File: src/rtl/mem_req_arbiter_pkg.sv
// Shared memory-side definitions: default bus widths and the read FSM state encoding.
package mem_req_arbiter_pkg;

  localparam int unsigned MEM_WIDTH = 16;
  localparam int unsigned MEM_PSIZE = 4;

  typedef enum logic [1:0] {
    RD_IDLE = 2'd0,
    RD_WAIT = 2'd1,
    RD_HOLD = 2'd2
  } rd_state_t;

endpackage

File: src/rtl/mem_req_arbiter_wq_fifo.sv
// Write queue: DEPTH-entry {addr,data} FIFO with an address-match lookup over live entries.
module mem_wq_fifo #(
  parameter int unsigned WIDTH = 16,
  parameter int unsigned PSIZE = 4,
  parameter int unsigned DEPTH = 4
) (
  input  logic             clk,
  input  logic             rst_n,
  input  logic             i_push,
  input  logic [PSIZE-1:0] i_push_addr,
  input  logic [WIDTH-1:0] i_push_data,
  input  logic             i_pop,
  input  logic [PSIZE-1:0] i_lookup_addr,
  output logic [PSIZE-1:0] o_head_addr,
  output logic [WIDTH-1:0] o_head_data,
  output logic             o_empty,
  output logic             o_full,
  output logic             o_match
);

  localparam int unsigned PW = $clog2(DEPTH);
  localparam int unsigned CW = PW + 1;

  logic [PSIZE-1:0] r_addr [DEPTH];
  logic [WIDTH-1:0] r_data [DEPTH];
  logic [PW-1:0]    r_wptr;
  logic [PW-1:0]    r_rptr;
  logic [CW-1:0]    r_count;
  logic             w_push_ok;
  logic             w_pop_ok;
  logic             w_match;

  assign o_empty     = (r_count == CW'(0));
  assign o_full      = (r_count == CW'(DEPTH));
  // A full queue still takes a push when the head leaves in the same cycle.
  assign w_push_ok   = i_push && (!o_full || i_pop);
  assign w_pop_ok    = i_pop && !o_empty;
  assign o_head_addr = r_addr[r_rptr];
  assign o_head_data = r_data[r_rptr];
  assign o_match     = w_match;

  // Entry storage; contents are only meaningful between the pointers.
  always_ff @(posedge clk) begin
    if (w_push_ok) begin
      r_addr[r_wptr] <= i_push_addr;
      r_data[r_wptr] <= i_push_data;
    end
  end

  // Pointers wrap naturally at the power-of-two depth; the count tracks occupancy.
  always_ff @(posedge clk or negedge rst_n) begin
    if (!rst_n) begin
      r_wptr  <= '0;
      r_rptr  <= '0;
      r_count <= '0;
    end else begin
      if (w_push_ok) r_wptr <= r_wptr + PW'(1);
      if (w_pop_ok)  r_rptr <= r_rptr + PW'(1);
      if (w_push_ok && !w_pop_ok)      r_count <= r_count + CW'(1);
      else if (w_pop_ok && !w_push_ok) r_count <= r_count - CW'(1);
    end
  end

  // Any live entry (offset from head below count) holding the lookup address.
  always_comb begin
    w_match = 1'b0;
    for (int i = 0; i < int'(DEPTH); i++) begin
      if ((CW'(PW'(PW'(i) - r_rptr)) < r_count) && (r_addr[i] == i_lookup_addr)) begin
        w_match = 1'b1;
      end
    end
  end

endmodule

File: src/rtl/mem_req_arbiter.sv
// Arbitrates a queued write stream and a single-outstanding read stream onto one storage port.
module mem_req_arbiter
  import mem_req_arbiter_pkg::*;
#(
  parameter int unsigned WIDTH    = MEM_WIDTH,
  parameter int unsigned PSIZE    = MEM_PSIZE,
  parameter int unsigned WQ_DEPTH = 4
) (
  input  logic             clk,
  input  logic             rst_n,
  input  logic             wr_valid,
  output logic             wr_ready,
  input  logic [PSIZE-1:0] wr_addr,
  input  logic [WIDTH-1:0] wr_data,
  input  logic             rd_valid,
  output logic             rd_ready,
  input  logic [PSIZE-1:0] rd_addr,
  output logic             rsp_valid,
  input  logic             rsp_ready,
  output logic [WIDTH-1:0] rsp_data,
  output logic             mem_wr,
  output logic             mem_rd,
  output logic [PSIZE-1:0] mem_wr_addr,
  output logic [PSIZE-1:0] mem_rd_addr,
  output logic [WIDTH-1:0] mem_wdata,
  input  logic [WIDTH-1:0] mem_rdata
);

  rd_state_t        r_state;
  logic [WIDTH-1:0] r_rsp_data;
  logic             r_rsp_valid;
  logic             r_prio_wr;
  logic             w_empty;
  logic             w_full;
  logic             w_match;
  logic [PSIZE-1:0] w_head_addr;
  logic [WIDTH-1:0] w_head_data;
  logic             w_push;
  logic             w_rd_elig;
  logic             w_grant_wr;
  logic             w_grant_rd;

  mem_wq_fifo #(
    .WIDTH (WIDTH),
    .PSIZE (PSIZE),
    .DEPTH (WQ_DEPTH)
  ) u_wq (
    .clk           (clk),
    .rst_n         (rst_n),
    .i_push        (w_push),
    .i_push_addr   (wr_addr),
    .i_push_data   (wr_data),
    .i_pop         (w_grant_wr),
    .i_lookup_addr (rd_addr),
    .o_head_addr   (w_head_addr),
    .o_head_data   (w_head_data),
    .o_empty       (w_empty),
    .o_full        (w_full),
    .o_match       (w_match)
  );

  assign wr_ready    = rst_n && !w_full;
  assign w_push      = wr_valid && wr_ready;
  // A read may not overtake a queued write to the same address.
  assign w_rd_elig   = rst_n && rd_valid && (r_state == RD_IDLE) && !w_match;

  assign mem_wr      = w_grant_wr;
  assign mem_rd      = w_grant_rd;
  assign rd_ready    = w_grant_rd;
  assign mem_wr_addr = w_head_addr;
  assign mem_wdata   = w_head_data;
  assign mem_rd_addr = rd_addr;
  assign rsp_valid   = r_rsp_valid;
  assign rsp_data    = r_rsp_data;

  // Single grant per cycle: full queue forces a write, otherwise round-robin on contention.
  always_comb begin
    w_grant_wr = 1'b0;
    w_grant_rd = 1'b0;
    if (!w_empty && (w_full || !w_rd_elig || r_prio_wr)) begin
      w_grant_wr = 1'b1;
    end else if (w_rd_elig) begin
      w_grant_rd = 1'b1;
    end
  end

  // Read FSM, response register and round-robin pointer.
  always_ff @(posedge clk or negedge rst_n) begin
    if (!rst_n) begin
      r_state     <= RD_IDLE;
      r_rsp_data  <= '0;
      r_rsp_valid <= 1'b0;
      r_prio_wr   <= 1'b1;
    end else begin
      if (w_grant_wr)      r_prio_wr <= 1'b0;
      else if (w_grant_rd) r_prio_wr <= 1'b1;

      case (r_state)
        RD_IDLE: begin
          if (w_grant_rd) r_state <= RD_WAIT;
        end
        RD_WAIT: begin
          r_state     <= RD_HOLD;
          r_rsp_data  <= mem_rdata;
          r_rsp_valid <= 1'b1;
        end
        RD_HOLD: begin
          if (rsp_ready) begin
            r_state     <= RD_IDLE;
            r_rsp_valid <= 1'b0;
          end
        end
        default: begin
          r_state     <= RD_IDLE;
          r_rsp_valid <= 1'b0;
        end
      endcase
    end
  end

endmodule

File: config.mk
export PLATFORM = ihp-sg13g2
export DESIGN_NAME = mem_req_arbiter
export DESIGN_NICKNAME = d
export VERILOG_FILES = /design/src/rtl/mem_req_arbiter_pkg.sv /design/src/rtl/mem_req_arbiter_wq_fifo.sv /design/src/rtl/mem_req_arbiter.sv
export SDC_FILE = /design/constraint.sdc
export NUM_CORES = 1
export LEC_CHECK = 0
export ABC_CLOCK_PERIOD_IN_PS = 1100
export BUFFER_PORTS_ARGS = -buffer_cell sg13g2_buf_4
export CORE_MARGIN = 18
export CORE_UTILIZATION = 51
export DETAILED_ROUTE_END_ITERATION = 6
export PLACE_DENSITY = 0.78
export SYNTH_ARGS = -nofsm -noshare
export SYNTH_HDL_FRONTEND = slang
export SYNTH_SLANG_ARGS = --single-unit
File: constraint.sdc
create_clock -name clk -period 1.1 [get_ports clk]
set_input_delay 0.165 -clock clk [delete_from_list [all_inputs] [get_ports clk]]
set_output_delay 0.165 -clock clk [all_outputs]
set_load 0.05 [all_outputs]
# Yosys cells after proc, flatten, opt, wreduce, memory -nomap -nowiden
# Memories as Yosys holds them, arrays and structs flattened.
# Cells that the tools add are included.
# totals
reg_bits,27
ramBits,80
memories,2
# classes
n_mux,18
n_eq_ne,9
n_lt_le_gt_ge,4
n_reduce_logical,29
addsub,8
bitwise_logic,1
# memory_table
name,words,word_bits,rd,rd_clocked_by_memory_dff,write_ports,line,text
u_wq.r_data,4,16,1,0,1,mem_req_arbiter_wq_fifo.sv:25,logic [WIDTH-1:0] r_data [DEPTH];
u_wq.r_addr,4,4,5,0,1,mem_req_arbiter_wq_fifo.sv:24,logic [PSIZE-1:0] r_addr [DEPTH];
# op_table
op,n
$eq 4x4->1,4
$logic_and 1x1->1,14
$lt 2x3->1,4
$mux 1,12
$logic_not 1->1,6
$mux 3,2
$pmux 2 s3,1
$add 2x1->2 const B,2
$mux 2,2
$ne 2x2->1 const B,2
$reduce_and 2->1,2
$reduce_bool 2->1,2
$sub 1x2->2 const A,2
$sub 2x2->2 const A,2
$add 3x1->3 const B,1
$eq 3x3->1 const B,1
$logic_not 3->1,1
$logic_or 1x1->1,3
$pmux 1 s3,1
$sub 3x1->3 const B,1
$eq 2x1->1 const B,1
$eq 2x2->1 const B,1
$logic_not 2->1,1
$not 1->1,1

# Longest topological paths before layout
# Gate-level depths: netlist of run 1.
# logic_depth
depth_word,20
depth_mapped,10

# By module
# A second synthesis of run 1 with hierarchy kept.
# unflattened
cells_unflattened,348
area_unflattened_um2,9093.8
# by_module_without_submodules
mod,area_each_um2,seq_area_each_um2,cells_each,instances
mem_wq_fifo,7542.5,4262.0,287,1
mem_req_arbiter,1551.3,979.8,61,1

# Worst setup path after synthesis of run 1
# OpenSTA, ideal clock, no wires.
# synth_timing
path_type,reg2out
startpoint,register u_wq.r_count[0]
endpoint,output rd_ready
slack_ps,-587
arrival_time_ps,1522
stages_incl_launch_ff,9
required_time_ps,935
cell_sequence,dfrbpq_1 buf_16 o21ai_1 a221oi_1 o21ai_1 nor2b_2 nand3_1 nor2_1 buf_1
# synth_via
elab_chain_len,13
elab_cells_between_ends,23
cone_classes,4 x order compare; 1 x eq/ne; 6 x mux; 12 x reduce/logical
# synth_lines
item,line,text
"start, declared",mem_req_arbiter_wq_fifo.sv:28,logic [CW-1:0] r_count;
"start signal, assigned",mem_req_arbiter_wq_fifo.sv:59,if (w_push_ok && !w_pop_ok) r_count <= r_count + CW'(1);
"start signal, assigned",mem_req_arbiter_wq_fifo.sv:60,else if (w_pop_ok && !w_push_ok) r_count <= r_count - CW'(1);
$lt 2x3->1,mem_req_arbiter_wq_fifo.sv:68,if ((CW'(PW'(PW'(i) - r_rptr)) < r_count) && (r_addr[i] == i_lookup_addr)) begin
$logic_and 1x1->1,mem_req_arbiter_wq_fifo.sv:68,
$mux 1 (4 in series),mem_req_arbiter_wq_fifo.sv:68,
$logic_not 1->1,mem_req_arbiter.sv:65,assign w_rd_elig = rst_n && rd_valid && (r_state == RD_IDLE) && !w_match;
$logic_and 1x1->1,mem_req_arbiter.sv:65,
$logic_not 1->1,mem_req_arbiter.sv:80,if (!w_empty && (w_full || !w_rd_elig || r_prio_wr)) begin
$logic_or 1x1->1 (2 in series),mem_req_arbiter.sv:80,
$logic_and 1x1->1,mem_req_arbiter.sv:80,
$mux 1 (*),mem_req_arbiter.sv:80,
"end, declared",mem_req_arbiter.sv:16,"output logic rd_ready,"
# Every way passes the cells marked *; elsewhere a longest branch is shown, timed or not.

# Final worst setup path of run 1
# Same ends and word-level chain as after synthesis.

==> results of run 1 <==
## where the power goes
part / internal, W / switching (W)
clock: 0.00121 / 0.000965
sequential: 0.00791 / 0.000771
combinational: 0.00500 / 0.00410
total: 0.0141 / 0.00583
## cells by family after synthesis
kind of cell	Yosys count	synth area share [%]
other	1	0.0771
XOR/XNOR	18	2.78
AO/OA/AOI/OAI	28	3.10
multiplexers	116	26.6
buffers and inverters	36	5.30
AND/OR/NAND/NOR	57	6.42
flip-flops	107	55.7
## area by class of cell
| cell class | count | area [um^2] | share of cell area (%) |
|---|---|---|---|
| Sequential cell | 107 | 5250 | 39.7 |
| Multi-Input combinational cell | 219 | 3740 | 28.2 |
| Timing Repair Buffer | 217 | 3140 | 23.7 |
| Tie cell | 80 | 581 | 4.38 |
| Clock buffer | 27 | 464 | 3.51 |
| Inverter | 7 | 38.1 | 0.288 |
| Clock inverter | 5 | 27.2 | 0.206 |
## metal layers
layer   share of wire [%]  up-vias  global-route usage [%]
Metal1                  -     1925                       -
Metal2                 54     1703                    21.4
Metal3                 42      117                    12.7
Metal4                4.4        0                   0.294
Metal5                  0        -                       0
## worst paths after layout
check | end | slack, ps
max | rd_ready | -590
min | rsp_data[13]$_DFFE_PN0P_ | 30
max reg2reg | u_wq.r_rptr[1]$_DFFE_PN0P_ | -300
min reg2reg | u_wq.r_data[1][1]$_DFFE_PP_ | 320
max in group asynchronous | rsp_data[4]$_DFFE_PN0P_ | 480
min in group asynchronous | rsp_data[1]$_DFFE_PN0P_ | 190
## placed cells by master (no fill, tap or decap), types with 2 or more instances in the layout
master and count:
a21o_1 4, a21oi_1 7, a21oi_2 5, and2_1 2
buf_1 84, buf_16 9, buf_2 12, buf_4 85
buf_8 50, dfrbpq_1 101, dfrbpq_2 6, dlygate4sd3_1 4
inv_1 12, mux2_1 96, mux4_1 20, nand2_1 5
nand2_2 2, nand2b_1 2, nand3_1 4, nand3b_1 4
nand4_1 7, nor2_1 5, nor2_2 4, nor2b_1 2
nor2b_2 2, nor3_2 4, nor4_2 6, o21ai_1 9
or2_1 2, tiehi 80, xnor2_1 14, xor2_1 4
## worst max-delay path: stages, from the launching register on
cell and delay, ps:
dfrbpq_2 210, o21ai_1 160, a221oi_1 130, o21ai_1 160, nor2b_2 170, nand3_1 120, nor2_2 100, buf_4 150
## per-stage QoR
stage / total power (W) / setup slack (ps) / instances / hold slack [ps]
after floorplan: 0.0138 / -327 / 442 / 262
after global placement: 0.0161 / -158 / 602 / 308
after detailed placement: 0.0162 / -216 / 602 / 309
after CTS: 0.0195 / -492 / 648 / 6.32
after global routing: 0.0208 / -772 / 662 / 2.68
final: 0.0200 / -591 / 662 / 25.9
## synthesized netlist by cell type, types with 4 or more instances
master      n
dfrbpq_1  107
mux2_1     96
mux4_1     20
xnor2_1    14
buf_1      11
a21oi_1    10
o21ai_1     9
nor2_1      8
inv_1       7
nand4_1     7
buf_8       6
buf_2       5
nand2_1     5
a21o_1      4
buf_4       4
nand3_1     4
nand3b_1    4
xor2_1      4
## registers in the layout (all words and copies together), names as in the netlist
register      count
u_wq.r_addr      16
u_wq.r_count      3
rsp_valid         1
u_wq.r_wptr       2
u_wq.r_data      64
rsp_data         16
u_wq.r_rptr       2
r_prio_wr         1
r_state           2
## repair_timing
action / in CTS / in global routing
hold buffers: 0 / 4
hold endpoints to repair: 0 / 4
setup endpoints to repair: 111 / 111
setup buffers: 17 / 16
gates resized for setup: 69 / 30
pin swaps: 12 / 5
==> summary.txt, run 1 <==
Global route
  – Grt ovf: 0
  – First-pass GRT wire length: 27800 um
  – Vias in the first global route: about 4.0k
  – Antenna violations before repair: 0
  – GRT Overall Usage: 8.36%
  – Largest net degree at the start of global routing: 17

Critical path
  – R2R Path Start: u_wq.r_count[0]$_DFFE_PN0P_
  – Worst Setup SP: u_wq.r_count[0]$_DFFE_PN0P_
  – CP Capture Type: primary output
  – CP Data Required Time: 940 ps
  – Reg2Reg Depth: 9
  – Max FO, Critical Path: 5
  – Critical Path Source Type: register
  – Critical Path AT: 1530 ps
  – Crit Path Category: reg -> out

Timing
  – Worst-Margin Slew: ~250 ps
  – Pins over their slew limit: 0
  – Setup_tns: -15660 ps
  – RSZ-0062 raised after global routing: true
  – Max-slew headroom: 90.2%
  – Post-route setup slack: -591 ps
  – Hold Vio Cnt, Final: 0
  – Final setup violation count: between 100 and 150
  – Max-fanout violation count: 1
  – Fin Clk Skew: between 4 and 5 ps
  – Max Fclk: a little under 600 MHz
  – Crit path time final: approximately 1700 ps
  – Final period utilization: 154%

Synthesis
  – Syn avg cell area: ~26 um^2
  – Synth unique cells: 38
  – Synth top area share: 55.7%
  – Synth Warn #: 1
  – Post-synth top area cell: dfrbpq_1
  – Mapped Area: 9410 um^2
  – Seq/Total Area, Yosys: 55.7%
  – Top post-synthesis cells by area: dfrbpq_1 56%, mux2_1 19%, mux4_1 8.1%, xnor2_1 2.2%, buf_8 1.5%
  – Top_reg_cell synth: dfrbpq_1
  – Cell count after synthesis: 363
  – Synthesized flop and latch total: between 100 and 150

Run status
  – Status: finished with violations
  – Failing checks: fanout limit, setup timing

Floorplanning
  – DIE WIDTH: 172 um
  – Starting Density: 52.5%
  – Tap Count: 0
  – Die height: 172 um
  – # rows: 35
  – Die area: 29500 um^2
  – Core Area: 17900 um^2
  – Top-level port count: 90

Layout
  – Design Area, Final: 13200 um^2
  – Area growth syn-to-layout: 40.7%
  – Share of cells above drive strength 1: approximately 29%
  – FILL cells: 688
  – Nets@finish: 694
  – Diode count: 0
  – Final design utilization: 74.0%

Hold path
  – Hold-critical path depth: 2
  – Hold crit path type: in -> reg
  – Hold path startpoint: mem_rdata[13]

Clock network
  – CTS sink cnt: 107
  – CTS tree: built
  – CTS max path bufs: 2
  – H-tree depth: 4
  – CTS Root Cell: buf_4
  – Total CTS buffers: 17
  – Clock latency on the worst-skew pair: roughly 330 ps
  – Clk pin slew, worst setup/hold paths: 40 ps

Placed design
  – Routability cong.: approximately 0.47
  – # port buffers: 89
  – Dpl hpwl: 13200 um
  – DP Area: 11800 um^2

Power and ir drop
  – Pwr Density: 1510 nW/um^2
  – Maximum vdd ir drop: 11.0 mV
  – Pleak: 423 nW

Route
  – Wire length on Metal4: 809 um
  – Final ANT Viol Nets: 0
  – Vias per cell: roughly 5.7
  – DR iter-0 viols: around 240
  – Drt drc: 0
  – Wire length on Metal2: about 9800 um
  – DRT Wirelength: 18200 um
  – Drt wl/cell: 27.5 um
  – DR pass1 iterations: 4
  – Metal3 WL: ~7600 um
  – Total vias in the final route: 3745

Flow run
  – Max-capacitance violation count: 0
Note: power is estimated with default switching activity, not from simulation.
==> inputs of run 2 (changes only) <==
--- a/config.mk
+++ b/config.mk
@@ -13,4 +13,5 @@
 export PLACE_DENSITY = 0.78
 export SYNTH_ARGS = -nofsm -noshare
 export SYNTH_HDL_FRONTEND = slang
+export SYNTH_HIERARCHICAL = 1
 export SYNTH_SLANG_ARGS = --single-unit
==> run 2 against run 1 <==
  * Critical endpoint is now u_wq/r_data[0][12]$_DFFE_PP_
  * Die area fell by 2.7%
  * Largest power group is now sequential cells
  * The run still ends with fanout limit, setup timing unresolved
  * Highest routed layer is now Metal5
  * Core utilization fell by 2.0 points
  * Synthesized cell count fell by 4.1%
  * Routed wire length fell by 8.0%
  * Fmax fell by 7.8%
  * Critical path type is now reg -> reg
  * First-iteration DRC count fell by 41%
==> summary.txt, run 2 <==
Clock network
  – CTS Root Cell: buf_4
  – H-tree depth: 4 (unchanged)
  – CTS tree: built
  – Clock latency on the worst-skew pair: 340 ps (about the same)
  – Clk pin slew, worst setup/hold paths: 40 ps (about the same)
  – CTS sink cnt: 107 (unchanged)
  – CTS max path bufs: 2 (unchanged)
  – Total CTS buffers: 17 (unchanged)

Route
  – Vias per cell: 5.56 (-1.7%)
  – Top Layer Used: Metal5
  – DR pass1 iterations: 4 (unchanged)
  – Drt drc: 0 (unchanged)
  – Total vias in the final route: 3455 (-7.7%)
  – Wire length on Metal4: 256 um (-68%)
  – DRT Wirelength: 16800 um (-8.0%)
  – DR iter-0 viols: 140 (-41%)
  – Metal3 WL: 6790 um (-11%)
  – Drt wl/cell: 27.0 um (-1.9%)
  – Final ANT Viol Nets: 0 (unchanged)
  – Wire length on Metal2: 9690 um (-1.1%)

Placed design
  – Pre-CTS setup slack: -691 ps (-475 ps)
  – Dpl hpwl: 12200 um (-7.7%)
  – DP Area: 11300 um^2 (-3.6%)
  – Routability cong.: 0.477 (+0.80%)
  – # port buffers: 89 (unchanged)

Run status
  – Status: finished with violations
  – Failing checks: fanout limit, setup timing

Synthesis
  – Compound-Gate Fraction of Synth Area: 2.55% (-0.55 points)
  – Synthesized flop and latch total: 107 (unchanged)
  – Mux contribution to synthesized area: 27.7% (+1.1 points)
  – Synth Warn #: 4 (+3)
  – Top_reg_cell synth: dfrbpq_1
  – Top post-synthesis cells by area: dfrbpq_1 58%, mux2_1 18%, mux4_1 8.4%, xor2_1 2.6%, mux2_2 1.5%
  – Post-synth top area cell: dfrbpq_1
  – XOR/XNOR share of the synthesized area: 3.35% (+0.58 points)
  – Synth unique cells: 30 (-21%)
  – Seq/Total Area, Yosys: 57.6% (+1.9 points)
  – Synth top cells by count: 107 x dfrbpq_1, 89 x mux2_1, 20 x mux4_1, 16 x xor2_1, 14 x o21ai_1
  – Simple-gate share of the synthesized area: 5.17% (-1.3 points)
  – Synth top area share: 57.6% (+1.9 points)
  – Cell with the most instances after synthesis: dfrbpq_1
  – Syn avg cell area: 26.1 um^2 (+0.81%)
  – Mapped Area: 9090 um^2 (-3.4%)
  – Cell count after synthesis: 348 (-4.1%)
  – Largest family of logic cells by synthesized area: multiplexers

Floorplanning
  – DIE WIDTH: 170 um (-1.3%)
  – Die height: 170 um (-1.3%)
  – # rows: 35 (unchanged)
  – Tap Count: 0 (unchanged)
  – Top-level port count: 90 (unchanged)
  – Die area: 28700 um^2 (-2.7%)
  – Starting Density: 51.7% (-0.85 points)
  – Core Area: 17600 um^2 (-1.8%)

Timing
  – Final period utilization: 167% (+13 points)
  – Pins over their slew limit: 0 (unchanged)
  – Final setup violation count: 113 (+1.8%)
  – Crit path time final: 1830 ps (+144 ps)
  – Max-slew headroom: 88.6% (-1.6 points)
  – Hold Vio Cnt, Final: 0 (unchanged)
  – Post-route setup slack: -735 ps (-144 ps)
  – RSZ-0062 raised after global routing: true
  – Max-fanout violation count: 1 (unchanged)
  – Max Fclk: 545 MHz (-7.8%)
  – Worst-Margin Slew: 285 ps (+39.1 ps)
  – Fin Clk Skew: 6.69 ps (+2.30 ps)
  – Final hold slack: 32.7 ps (+6.75 ps)

Critical path
  – Worst Setup SP: u_wq/r_count[0]$_DFFE_PN0P_
  – Critical Path AT: 2050 ps (+520 ps)
  – Max FO, Critical Path: 7 (+2)
  – R2R Path Start: u_wq/r_count[0]$_DFFE_PN0P_
  – Critical Path Source Type: register
  – Reg2Reg Depth: 14 (+5)
  – CP Data Required Time: 1320 ps (+380 ps)
  – CP Capture Type: register
  – Crit Path Category: reg -> reg
  – Worst r2r dst: u_wq/r_data[0][12]$_DFFE_PP_
  – Reg2Reg Setup Slack: -730 ps (-430 ps)

Layout
  – Commonest non-fill, non-tap cell in the layout: dfrbpq_1
  – Share of cells above drive strength 1: 25.8% (-2.8 points)
  – FILL cells: 705 (+2.5%)
  – Diode count: 0 (unchanged)
  – Area growth syn-to-layout: 39.2%
  – Largest reg by FF count: u_wq/r_data
  – Nets@finish: 663 (-4.5%)
  – Max reg flops: 64 (unchanged)
  – Design Area, Final: 12700 um^2 (-4.4%)
  – Most frequent cells in the layout: 103 x dfrbpq_1, 89 x mux2_1, 84 x buf_4, 80 x tiehi, 53 x buf_1

Hold path
  – Hold path startpoint: wr_addr[1]
  – Hold-critical path depth: 2 (unchanged)
  – Hold EP: u_wq/r_addr[3][1]$_DFFE_PP_
  – Hold crit path type: in -> reg

Global route
  – Largest net degree at the start of global routing: 17 (unchanged)
  – First-pass GRT wire length: 25600 um (-7.9%)
  – Grt ovf: 0 (unchanged)
  – Antenna violations before repair: 0 (unchanged)
  – Vias in the first global route: 3727 (-7.8%)
  – GRT Overall Usage: 7.92% (-0.44 points)

Power and ir drop
  – Pleak: 429 nW (+1.4%)
  – Maximum vdd ir drop: 17.1 mV (+56%)
  – Pwr Density: 1490 nW/um^2 (-1.3%)

Flow run
  – Max-capacitance violation count: 0 (unchanged)
-- run 2: repair_timing --
action	4_1_cts	5_1_grt
hold buffers	0	24
endpoints found under the hold margin	0	40
setup buffers	6	7
endpoints found under the setup margin	113	114
pin swaps	5	2
gates resized for setup	47	12
-- run 2: how the worst max path moves through the flow --
stage,slack (ps),cells past startpoint,end
after detailed placement,-690,13,u_wq/r_data[0][12]$_DFFE_PP_
final,-730,14,u_wq/r_data[0][12]$_DFFE_PP_
after global routing,-870,13,u_wq/r_data[3][4]$_DFFE_PP_
after CTS,-670,12,u_wq/r_data[3][0]$_DFFE_PP_
after floorplan,-710,13,u_wq/r_addr[0][0]$_DFFE_PP_
after global placement,-660,13,u_wq/r_data[0][12]$_DFFE_PP_
-- run 2: report_power, final --
part | total [W] | switching [W] | internal [W]
Clock | 0.00204 | 0.000924 | 0.00111
Sequential | 0.00863 | 0.000727 | 0.00791
Combinational | 0.00817 | 0.00384 | 0.00433
Total | 0.0188 | 0.00549 | 0.0133
-- run 2: cell type report --
class / instances / area [um^2] / share of cell area, %
Clock inverter: 5 / 27.2 / 0.215
Multi-Input combinational cell: 211 / 3580 / 28.3
Sequential cell: 107 / 5250 / 41.5
Tie cell: 80 / 581 / 4.59
Timing Repair Buffer: 197 / 2810 / 22.2
Inverter: 4 / 21.8 / 0.172
Clock buffer: 17 / 392 / 3.10
-- run 2: cell families (layout without fill, tap and decap cells) --
logic type,Yosys count,after routing
compound gates,24,24
mux,116,116
simple gates,50,50
xor+xnor,21,21
flops,107,107
other cells,1,80
buf+inv,29,223
-- run 2: critical path, stage by stage (launching register included) --
cell and delay [ps]:
dfrbpq_2 200, buf_1 110, nand2_1 110, a21oi_1 120
o21ai_1 70, nand4_1 50, nor2b_1 50, nand4_1 40
nor2b_2 110, nand2b_1 90, o21ai_1 70, buf_2 100
nor3_2 240, buf_8 170, mux2_1 160
-- run 2: stage by stage --
step	setup TNS [ps]	utilization [%]	total power, W	instances
5_1_grt	-79330	72.0	0.0196	621
6_report	-66740	72.0	0.0188	621
3_5_place_dp	-62710	64.4	0.0159	567
2_1_floorplan	-57850	-	0.0135	427
3_3_place_gp	-60420	64.4	0.0158	567
4_1_cts	-59570	69.0	0.0186	592
-- run 2: per-layer routing --
metal / track usage (%) / up-vias
Metal2: 21.0 / 1578
Metal5: 0 / -
Metal3: 11.8 / 45
Metal1: - / 1830
Metal4: 0 / 2
==> inputs of run 3 (changes only) <==
--- a/config.mk
+++ b/config.mk
@@ -11,6 +11,7 @@
 export CORE_UTILIZATION = 51
 export DETAILED_ROUTE_END_ITERATION = 6
 export PLACE_DENSITY = 0.78
+export RECOVER_POWER = 50
 export SYNTH_ARGS = -nofsm -noshare
 export SYNTH_HDL_FRONTEND = slang
 export SYNTH_HIERARCHICAL = 1
==> run 3 against run 2 <==
  * The flow still finishes with violations (fanout limit, setup timing)
  * Clock power is essentially flat
  * Critical path depth shrank 2
  * Routed wire length is essentially flat
  * Via count shrank 0.43%
==> summary.txt, run 3 (synthesis results as in run 2) <==
Timing
  – Hold Vio Cnt, Final: 0 (unchanged)
  – Pins over their slew limit: 0 (unchanged)
  – Max Fclk: 546 MHz (+0.17%)
  – Max-fanout violation count: 1 (unchanged)
  – Final hold slack: 34.1 ps (+1.41 ps)
  – RSZ-0062 raised after global routing: true
  – Post-route setup slack: -732 ps (+3.16 ps)
  – Final period utilization: 167% (-0.29 points)
  – Worst-Margin Slew: 282 ps (-3.31 ps)
  – Crit path time final: 1830 ps (-3.16 ps)
  – Final setup violation count: 113 (unchanged)
  – Max-slew headroom: 88.8% (+0.13 points)
  – Fin Clk Skew: 7.25 ps (+0.559 ps)
  – Setup_tns: -66550 ps (+189 ps)

Clock network
  – H-tree depth: 4 (unchanged)
  – CTS tree: built
  – Clock latency on the worst-skew pair: 340 ps (about the same)
  – CTS sink cnt: 107 (unchanged)
  – Total CTS buffers: 17 (unchanged)
  – CTS Root Cell: buf_4
  – CTS max path bufs: 2 (unchanged)
  – Clk pin slew, worst setup/hold paths: 40 ps (about the same)

Power and ir drop
  – Sequential share of power: 45.9% (about the same)
  – Pwr Total: 0.0188 W (about the same)
  – Power share of the combinational group: 43.3% (about the same)
  – Pwr Density: 1490 nW/um^2 (+0.20%)
  – P_sw: 0.00549 W (about the same)
  – Int Power: 0.0133 W (about the same)
  – Clock power frac: 10.8% (about the same)
  – Maximum vdd ir drop: 17.1 mV (-0.15%)
  – Sw Ratio: 29.2% (about the same)
  – Pleak: 430 nW (+0.23%)

Placed design
  – # port buffers: 89 (unchanged)
  – Pre-CTS setup slack: -691 ps (unchanged)
  – Routability cong.: 0.477 (unchanged)
  – DP Area: 11300 um^2 (unchanged)
  – Dpl hpwl: 12200 um (unchanged)

Floorplanning
  – Die area: 28700 um^2 (unchanged)
  – Core Area: 17600 um^2 (unchanged)
  – Tap Count: 0 (unchanged)
  – Starting Density: 51.7% (unchanged)
  – Top-level port count: 90 (unchanged)
  – DIE WIDTH: 170 um (unchanged)
  – Die height: 170 um (unchanged)
  – # rows: 35 (unchanged)

Run status
  – Status: finished with violations
  – Failing checks: fanout limit, setup timing

Critical path
  – CP Capture Type: register
  – CP dominant cell by count: nand4_1
  – CP Buf/Inv Count: 1 (-2)
  – Slowest cell on the critical path: dfrbpq_2
  – Crit Path Category: reg -> reg
  – Reg2Reg Setup Slack: -730 ps (about the same)
  – Max incr delay on CP: 200 ps (-40 ps)
  – Crit-path cells: or2_1 > a21o_1 > o21ai_1 > nand4_1 > nor2b_1 > nand4_1 > nor2b_2 > nand2b_1 > or2_1 > nand4_1 > buf_4 > mux2_1
  – Family with the most delay on the worst path: simple AND/OR/NAND/NOR gates
  – Critical Path Source Type: register
  – Max FO, Critical Path: 8 (+1)
  – CP Data Required Time: 1320 ps (about the same)
  – Critical Path AT: 2050 ps (about the same)

Route
  – Final ANT Viol Nets: 0 (unchanged)
  – DR pass1 iterations: 4 (unchanged)
  – Total vias in the final route: 3440 (-0.43%)
  – DRT Wirelength: 16700 um (about the same)
  – Drt wl/cell: 27.0 um (about the same)
  – DR iter-0 viols: 145 (+3.6%)
  – Drt drc: 0 (unchanged)
  – Vias per cell: 5.54 (-0.43%)

Layout
  – Max reg flops: 64 (unchanged)
  – Share of cells above drive strength 1: 25.0% (-0.81 points)
  – Design Area, Final: 12600 um^2 (-0.26%)
  – Diode count: 0 (unchanged)
  – Area growth syn-to-layout: 38.8%
  – Most frequent cells in the layout: 103 x dfrbpq_1, 89 x mux2_1, 80 x buf_4, 80 x tiehi, 57 x buf_1
  – Nets@finish: 663 (unchanged)
  – Commonest non-fill, non-tap cell in the layout: dfrbpq_1
  – Largest reg by FF count: u_wq/r_data

Global route
  – Antenna violations before repair: 0 (unchanged)
  – GRT Overall Usage: 7.92% (unchanged)
  – Largest net degree at the start of global routing: 17 (unchanged)
  – Grt ovf: 0 (unchanged)
  – Vias in the first global route: 3727 (unchanged)
  – First-pass GRT wire length: 25600 um (unchanged)

Flow run
  – Max-capacitance violation count: 0 (unchanged)

Hold path
  – Hold crit path type: in -> reg
run 3: layout make-up:
class	count	area [um^2]
clock inverter	5	27.2
multi-input combinational	211	3570
inverter	4	21.8
tie	80	581
sequential	107	5250
clock buffer	17	392
timing repair buffer	197	2780
fill	709	4970
run 3: power by group through the flow:
stage	registers [W]	logic [W]	clock network, W
2_1_floorplan	0.00897	0.00457	0
3_3_place_gp	0.00861	0.00716	0
3_5_place_dp	0.00869	0.00726	0
4_1_cts	0.00865	0.00787	0.00208
5_1_grt	0.00879	0.00861	0.00222
6_report	0.00863	0.00816	0.00204
run 3: final timing paths:
path                                              from                      endpoint  cells after the start
max                        u_wq/r_count[0]$_DFFE_PN0P_  u_wq/r_data[3][14]$_DFFE_PP_                     12
max in group asynchronous                        rst_n       rsp_data[1]$_DFFE_PN0P_                      4
min in group asynchronous                        rst_n        r_state[0]$_DFFE_PN0P_                      2
max reg2reg                u_wq/r_count[0]$_DFFE_PN0P_  u_wq/r_data[3][14]$_DFFE_PP_                     12
min reg2reg                 u_wq/r_wptr[1]$_DFFE_PN0P_    u_wq/r_wptr[1]$_DFFE_PN0P_                      1
min                                         wr_addr[1]   u_wq/r_addr[3][1]$_DFFE_PP_                      2
run 3: repair_timing:
item                                   CTS  global route
gates resized for setup                 47            12
hold buffers                             0            24
gates cloned                             0             0
setup endpoints to repair              113           114
setup buffers                            6             7
endpoints found under the hold margin    0            40
pin swaps                                5             2
run 3: metal layers:
layer   routed length (um)  vias to the layer above  global-route usage, %
Metal1                   -                     1833                      -
Metal2                9670                     1555                   21.0
Metal3                6780                       52                   11.8
Metal4                 294                        0                      0
Metal5                   0                        -                      0
run 3: stage by stage:
stage | utilization, % | instances
floorplan | - | 427
global placement | 64.4 | 567
detailed placement | 64.4 | 567
CTS | 69.0 | 592
global route | 71.8 | 621
finish | 71.8 | 621
